$ cat src/rtl/issue_pkg.sv
// Shared definitions for the issue queues and the issue unit:
// integer funct codes, multiplier depth and the CDB broadcast record.
package issue_pkg;

  localparam int MULT_LAT_DEFAULT = 4;

  localparam logic [5:0] OP_ADD  = 6'h20;
  localparam logic [5:0] OP_SUB  = 6'h22;
  localparam logic [5:0] OP_AND  = 6'h24;
  localparam logic [5:0] OP_OR   = 6'h25;
  localparam logic [5:0] OP_XOR  = 6'h26;
  localparam logic [5:0] OP_NOR  = 6'h27;
  localparam logic [5:0] OP_SLT  = 6'h2A;
  localparam logic [5:0] OP_SLTU = 6'h2B;

  typedef struct packed {
    logic        valid;
    logic [5:0]  tag;
    logic [31:0] data;
  } cdb_t;

endpackage

$ cat src/rtl/issue_mult_pipe.sv
// Multiplier pipeline: operand register followed by a valid/tag/product delay
// line, presenting its result MULT_LAT-1 cycles after issue (the CDB register adds one).
module issue_mult_pipe
  import issue_pkg::*;
#(
  parameter int MULT_LAT = MULT_LAT_DEFAULT
) (
  input  logic        clk,
  input  logic        reset,
  input  logic        issue,
  input  logic [5:0]  tag,
  input  logic [31:0] rs_data,
  input  logic [31:0] rt_data,
  output cdb_t        result
);

  localparam int DEPTH = MULT_LAT - 1;

  logic [DEPTH-1:0] valid_r;
  logic [5:0]       tag_r [DEPTH];
  logic [31:0]      rs_r;
  logic [31:0]      rt_r;
  logic [31:0]      prod_s;
  logic [31:0]      prod_out_s;

  // Operand capture plus the valid/tag delay line; stage 0 is the operand register
  always_ff @(posedge clk) begin
    if (reset) begin
      valid_r <= {DEPTH{1'b0}};
      rs_r    <= 32'd0;
      rt_r    <= 32'd0;
      for (int i = 0; i < DEPTH; i++) begin
        tag_r[i] <= 6'd0;
      end
    end else begin
      valid_r[0] <= issue;
      tag_r[0]   <= tag;
      rs_r       <= rs_data;
      rt_r       <= rt_data;
      for (int i = 1; i < DEPTH; i++) begin
        valid_r[i] <= valid_r[i-1];
        tag_r[i]   <= tag_r[i-1];
      end
    end
  end

  // The low word of a two's-complement product does not depend on operand signedness
  assign prod_s = rs_r * rt_r;

  if (DEPTH == 1) begin : g_no_prod_pipe
    assign prod_out_s = prod_s;
  end else begin : g_prod_pipe
    logic [31:0] prod_r [1:DEPTH-1];

    // Product delay line aligned with the valid/tag stages
    always_ff @(posedge clk) begin
      if (reset) begin
        for (int i = 1; i < DEPTH; i++) begin
          prod_r[i] <= 32'd0;
        end
      end else begin
        prod_r[1] <= prod_s;
        for (int i = 2; i < DEPTH; i++) begin
          prod_r[i] <= prod_r[i-1];
        end
      end
    end

    assign prod_out_s = prod_r[DEPTH-1];
  end

  assign result = {valid_r[DEPTH-1], tag_r[DEPTH-1], prod_out_s};

endmodule

$ cat src/rtl/issue_unit.sv
// Issue unit: arbitrates between the integer and multiply queues, executes
// integer ops in one cycle, and drives a single registered CDB.
module issue_unit
  import issue_pkg::*;
#(
  parameter int MULT_LAT = MULT_LAT_DEFAULT
) (
  input  logic        clk,
  input  logic        reset,
  input  logic        issueint_ready,
  input  logic [5:0]  issueint_opcode,
  input  logic [5:0]  issueint_rdtag,
  input  logic [31:0] issueint_rsdata,
  input  logic [31:0] issueint_rtdata,
  output logic        issueint_done,
  input  logic        issuemul_ready,
  input  logic [5:0]  issuemul_rdtag,
  input  logic [31:0] issuemul_rsdata,
  input  logic [31:0] issuemul_rtdata,
  output logic        issuemul_done,
  output logic [5:0]  cdb_tag,
  output logic [31:0] cdb_data,
  output logic        cdb_valid
);

  // Bit i set: the CDB is owned by a multiply result i cycles from now
  logic [MULT_LAT-1:0] resv_r;
  logic                last_mul_r;
  logic                int_elig_s;
  logic                grant_int_s;
  logic                grant_mul_s;
  logic [31:0]         alu_s;
  cdb_t                mul_out_s;
  cdb_t                cdb_next_s;
  cdb_t                cdb_r;

  // Grant: integer needs next cycle's CDB slot free; ties go to the queue not served last
  always_comb begin
    int_elig_s  = issueint_ready & ~resv_r[1];
    grant_int_s = 1'b0;
    grant_mul_s = 1'b0;
    if (reset) begin
      grant_int_s = 1'b0;
      grant_mul_s = 1'b0;
    end else if (int_elig_s && issuemul_ready) begin
      grant_int_s = last_mul_r;
      grant_mul_s = ~last_mul_r;
    end else begin
      grant_int_s = int_elig_s;
      grant_mul_s = issuemul_ready;
    end
  end

  assign issueint_done = grant_int_s;
  assign issuemul_done = grant_mul_s;

  // Integer ALU; unknown funct codes still broadcast, with a zero result
  always_comb begin
    alu_s = 32'd0;
    case (issueint_opcode)
      OP_ADD:  alu_s = issueint_rsdata + issueint_rtdata;
      OP_SUB:  alu_s = issueint_rsdata - issueint_rtdata;
      OP_AND:  alu_s = issueint_rsdata & issueint_rtdata;
      OP_OR:   alu_s = issueint_rsdata | issueint_rtdata;
      OP_XOR:  alu_s = issueint_rsdata ^ issueint_rtdata;
      OP_NOR:  alu_s = ~(issueint_rsdata | issueint_rtdata);
      OP_SLT:  alu_s = ($signed(issueint_rsdata) < $signed(issueint_rtdata)) ? 32'd1 : 32'd0;
      OP_SLTU: alu_s = (issueint_rsdata < issueint_rtdata) ? 32'd1 : 32'd0;
      default: alu_s = 32'd0;
    endcase
  end

  issue_mult_pipe #(
    .MULT_LAT (MULT_LAT)
  ) u_mult (
    .clk     (clk),
    .reset   (reset),
    .issue   (grant_mul_s),
    .tag     (issuemul_rdtag),
    .rs_data (issuemul_rsdata),
    .rt_data (issuemul_rtdata),
    .result  (mul_out_s)
  );

  // Next CDB contents; the reservation keeps the two sources from ever coinciding
  always_comb begin
    cdb_next_s = {1'b0, 6'd0, 32'd0};
    if (grant_int_s) begin
      cdb_next_s = {1'b1, issueint_rdtag, alu_s};
    end else if (mul_out_s.valid) begin
      cdb_next_s = mul_out_s;
    end else begin
      cdb_next_s = {1'b0, 6'd0, 32'd0};
    end
  end

  // Reservation shift, priority memory and the CDB output register
  always_ff @(posedge clk) begin
    if (reset) begin
      resv_r     <= {MULT_LAT{1'b0}};
      last_mul_r <= 1'b1;
      cdb_r      <= {1'b0, 6'd0, 32'd0};
    end else begin
      resv_r <= {grant_mul_s, {(MULT_LAT-1){1'b0}}} | (resv_r >> 1'b1);
      if (grant_int_s || grant_mul_s) begin
        last_mul_r <= grant_mul_s;
      end else begin
        last_mul_r <= last_mul_r;
      end
      cdb_r <= cdb_next_s;
    end
  end

  assign cdb_valid = cdb_r.valid;
  assign cdb_tag   = cdb_r.tag;
  assign cdb_data  = cdb_r.data;

endmodule
$ cat config.mk
export PLATFORM = ihp-sg13g2
export DESIGN_NAME = issue_unit
export DESIGN_NICKNAME = d
export VERILOG_FILES = /design/src/rtl/issue_pkg.sv /design/src/rtl/issue_mult_pipe.sv /design/src/rtl/issue_unit.sv
export SDC_FILE = /design/constraint.sdc
export NUM_CORES = 2
export LEC_CHECK = 0
export ABC_AREA = 1
export BUFFER_PORTS_ARGS = -buffer_cell sg13g2_buf_2
export CAP_MARGIN = 10
export CORE_MARGIN = 20
export CORE_UTILIZATION = 60
export DETAILED_ROUTE_END_ITERATION = 8
export PLACE_DENSITY_LB_ADDON = 0.15
export RECOVER_POWER = 100
export SETUP_SLACK_MARGIN = 0.3
export SLEW_MARGIN = 15
export SYNTH_ARGS = -nofsm -noshare
export SYNTH_HDL_FRONTEND = slang
export SYNTH_HIERARCHICAL = 1
export SYNTH_SLANG_ARGS = --single-unit
$ cat constraint.sdc
create_clock -name clk -period 5.2 [get_ports clk]
set_input_delay 0 -clock clk [delete_from_list [all_inputs] [get_ports clk]]
set_output_delay 0 -clock clk [all_outputs]
set_load 0.01 [all_outputs]
==> run summary <==
=================================================================================
Status ............................................................. finished, violations left
Violations in the final reports .................................... fanout limit
Minimum clock period after layout ..................................      4.44 ns
Total track usage ..................................................        0.114
Critical Path Slowest Stage Cell ................................... sg13g2_dfrbpq_1
Crit-path max cell delay ...........................................      0.31 ns
Antenna Violating Nets Remaining ...................................            0
Max-slew violation count ...........................................            0
Floorplan die width ................................................       336 um
Power per unit of standard cell area ...............................  125 nW/um^2
Worst R2R Setup Slack ..............................................      0.76 ns
Max VDD drop .......................................................    13,300 uV
Max-Slew Margin vs Limit ...........................................        0.818
Number of H-tree branching levels ..................................            5
Dpl ws .............................................................     0.849 ns
Max-cap violation count ............................................            0
Distinct cell type count after synthesis ...........................           35
Ratio of cells with drive above 1 in the final layout ..............       0.0945
Final hold vios ....................................................            0
Starting DRT DRC Count .............................................        1,234
Sum of negative setup slack ........................................         0 ns
Maximum clock path buffer count ....................................            3
Maximum frequency from static timing analysis ......................      225 MHz
Detailed placer's ending HPWL ......................................    83,200 um
Vias ...............................................................       27,600
Congestion Overflow GR .............................................            0
Data arrival at the endpoint of the critical path ..................      4.63 ns
Most common cell after layout, fill and taps aside ................. sg13g2_nand2_1
Mean post-synth cell area ..........................................   11.3 sq um
Number of placed I/O pins ..........................................          191
Clock latency on the worst-skew pair ...............................      0.32 ns
Setup repair after global routing missed its margin ................           no
Starting Density ...................................................        0.611
Core Rows ..........................................................           77
Root Buffer Master ................................................. sg13g2_buf_16
Filler instances ...................................................        4,825
Die area ........................................................... 113,000 sq um
Final worst path period share ......................................        0.854
Top library cells by usage in the layout, fill and taps aside ...... sg13g2_nand2_1 (972), sg13g2_inv_1 (505), sg13g2_xnor2_1 (438)
Count of yosys warnings during synthesis ...........................            5
Clock sink total ...................................................          192
Total routed wirelength ............................................    99,600 um
Core Area .......................................................... 86,200 sq um
Register area share after synthesis ................................        0.179
Clock tree from TritonCTS ..........................................        built
Pin count of the biggest net entering global routing ...............           17
Total Power Consumption ............................................      7.19 mW
Wirelength per Cell ................................................      19.3 um
Critical path data required time ...................................      5.39 ns
Start-to-end type of the worst setup path ..........................   reg -> reg
Largest clock skew in the final design .............................    0.0246 ns
Nature of the critical path startpoint .............................    flip-flop
Final-report setup violation count .................................            0
Layout overhead on the synthesized area ............................        8.86%
Register clock-pin slew on the reported worst setup and hold paths .      0.02 ns
TAP cells ..........................................................            0
DR DRC count .......................................................            0
Area of placed instances ........................................... 54,000 sq um
Critical path capture point type ...................................    flip-flop
Post-Syn Instances .................................................        4,668
Cell area after layout ............................................. 57,400 sq um
Final RePlAce weighted congestion ..................................        0.488
Num CTS Buffers ....................................................           49
Number of antenna violations at the first check in global routing ..            0
CP max FO ..........................................................            8
Leak pwr ...........................................................      2060 nW
Most common flop cell mapped by yosys .............................. sg13g2_dfrbpq_1
Crit path setup slack, layout ......................................     0.759 ns
Library cell occupying the most area in the post-synthesis netlist . sg13g2_dfrbpq_1
Worst Hold Slack ...................................................    0.0422 ns
Vias in the first global route .....................................       26,900
Leading cell types by total area after synthesis ................... sg13g2_dfrbpq_1 (18%), sg13g2_nand2_1 (13%), sg13g2_xnor2_1 (12%)
Diodes inserted ....................................................            0
HP Class ...........................................................    in -> reg
Most frequent CP cell .............................................. sg13g2_xor2_1
Initial DRT Pass Iterations ........................................            5
Count of port buffers added during placement .......................          190
Post-layout nets ...................................................        5,307
First-pass GRT wire length .........................................   159,000 um
Per-cell via count in the routed design ............................         5.36
Flops & latches, synth .............................................          192
Fraction of synthesized cell area taken by the top area cell type ..        0.179
Number of max-fanout violations in the final report ................            1
Measured slew at the worst slew-check pin ..........................     0.456 ns
Netlist area before placement ...................................... 52,700 sq um
Height of the die ..................................................       336 um
=================================================================================
[cell families after synthesis]
family | Yosys count | synth area share
AO/OA/AOI/OAI | 616 | 0.115
XOR/XNOR | 831 | 0.229
buffers and inverters | 735 | 0.115
flip-flops | 192 | 0.179
other | 2 | 0.000276
AND/OR/NAND/NOR | 2292 | 0.362
[where the power goes]
group	total, mW	switching [mW]	internal (mW)
Combinational	2.97	1.67	1.30
Sequential	2.25	0.0426	2.21
Clock	1.97	0.598	1.37
[synthesized netlist by cell type, types with 22 or more instances]
| master | instances |
|---|---|
| sg13g2_buf_2 | 35 |
| sg13g2_a21oi_2 | 22 |
| sg13g2_dfrbpq_1 | 192 |
| sg13g2_nor2_1 | 339 |
| sg13g2_and2_1 | 69 |
| sg13g2_nand3_1 | 235 |
| sg13g2_nand2_2 | 220 |
| sg13g2_buf_8 | 52 |
| sg13g2_xnor2_1 | 438 |
| sg13g2_o21ai_1 | 139 |
| sg13g2_nand2b_1 | 154 |
| sg13g2_a21oi_1 | 326 |
| sg13g2_inv_1 | 503 |
| sg13g2_xor2_1 | 393 |
| sg13g2_nor2_2 | 30 |
| sg13g2_a21o_1 | 55 |
| sg13g2_inv_2 | 24 |
| sg13g2_a22oi_1 | 64 |
| sg13g2_buf_1 | 67 |
| sg13g2_nor2b_1 | 223 |
| sg13g2_nand2_1 | 952 |
| sg13g2_buf_4 | 33 |
[flip-flops by register name, indices dropped and copies added, names as in the netlist]
signal,flops
u_mult/g_prod_pipe.prod_r,64
u_mult/valid_r,3
u_mult/rt_r,32
cdb_data,32
resv_r,3
last_mul_r,1
u_mult/tag_r,18
cdb_valid,1
cdb_tag,6
u_mult/rs_r,32
[critical path: cells and delay by family, from the launching register on]
kind | cells | cell delay [ns]
and+or+nand+nor | 15 | 1.09
xor gates and xnor gates | 14 | 2.29
buffers and inverters | 4 | 0.57
DFF | 1 | 0.31
AOI/OAI and AO/OA | 1 | 0.08
[worst paths after layout]
kind / startpoint / endpoint / cells past startpoint
setup reg to reg: u_mult/rt_r[3] / u_mult/g_prod_pipe.prod_r[1][28] / 34
hold reg to reg: u_mult/g_prod_pipe.prod_r[1][30] / u_mult/g_prod_pipe.prod_r[2][30] / 1
hold / removal: issueint_rtdata[7] / cdb_data[7] / 5
setup / recovery: u_mult/rt_r[3] / u_mult/g_prod_pipe.prod_r[1][28] / 34
[timing repair]
| item | 4_1_cts | 5_1_grt |
|---|---|---|
| endpoints found under the hold margin | 79 | 0 |
| setup endpoints to repair | 0 | 1 |
| hold buffers | 81 | 0 |
| gates resized for setup | 0 | 1 |
| setup buffers | 0 | 0 |
[area by class of cell]
type | instances | area [sq um] | area share
Inverter | 535 | 2990 | 0.0522
Tie cell | 192 | 1390 | 0.0243
Clock buffer | 49 | 2220 | 0.0388
Sequential cell | 192 | 9410 | 0.164
Timing Repair Buffer | 448 | 4250 | 0.0742
Multi-Input combinational cell | 3739 | 37100 | 0.647
[metal layers]
| metal | up-vias | wire [um] | track usage |
|---|---|---|---|
| Metal5 | - | 56 | 0 |
| Metal4 | 7 | 3390 | 0.0000751 |
| Metal3 | 576 | 46600 | 0.198 |
| Metal2 | 11700 | 49500 | 0.265 |
| Metal1 | 15300 | - | - |
[through the flow]
stage | utilization | std cells
2_1_floorplan | - | 4858
6_report | 0.665 | 5155
4_1_cts | 0.668 | 5155
3_5_place_dp | 0.627 | 5025
3_3_place_gp | 0.627 | 5025
5_1_grt | 0.665 | 5155
(Power assumes the default switching activity.)
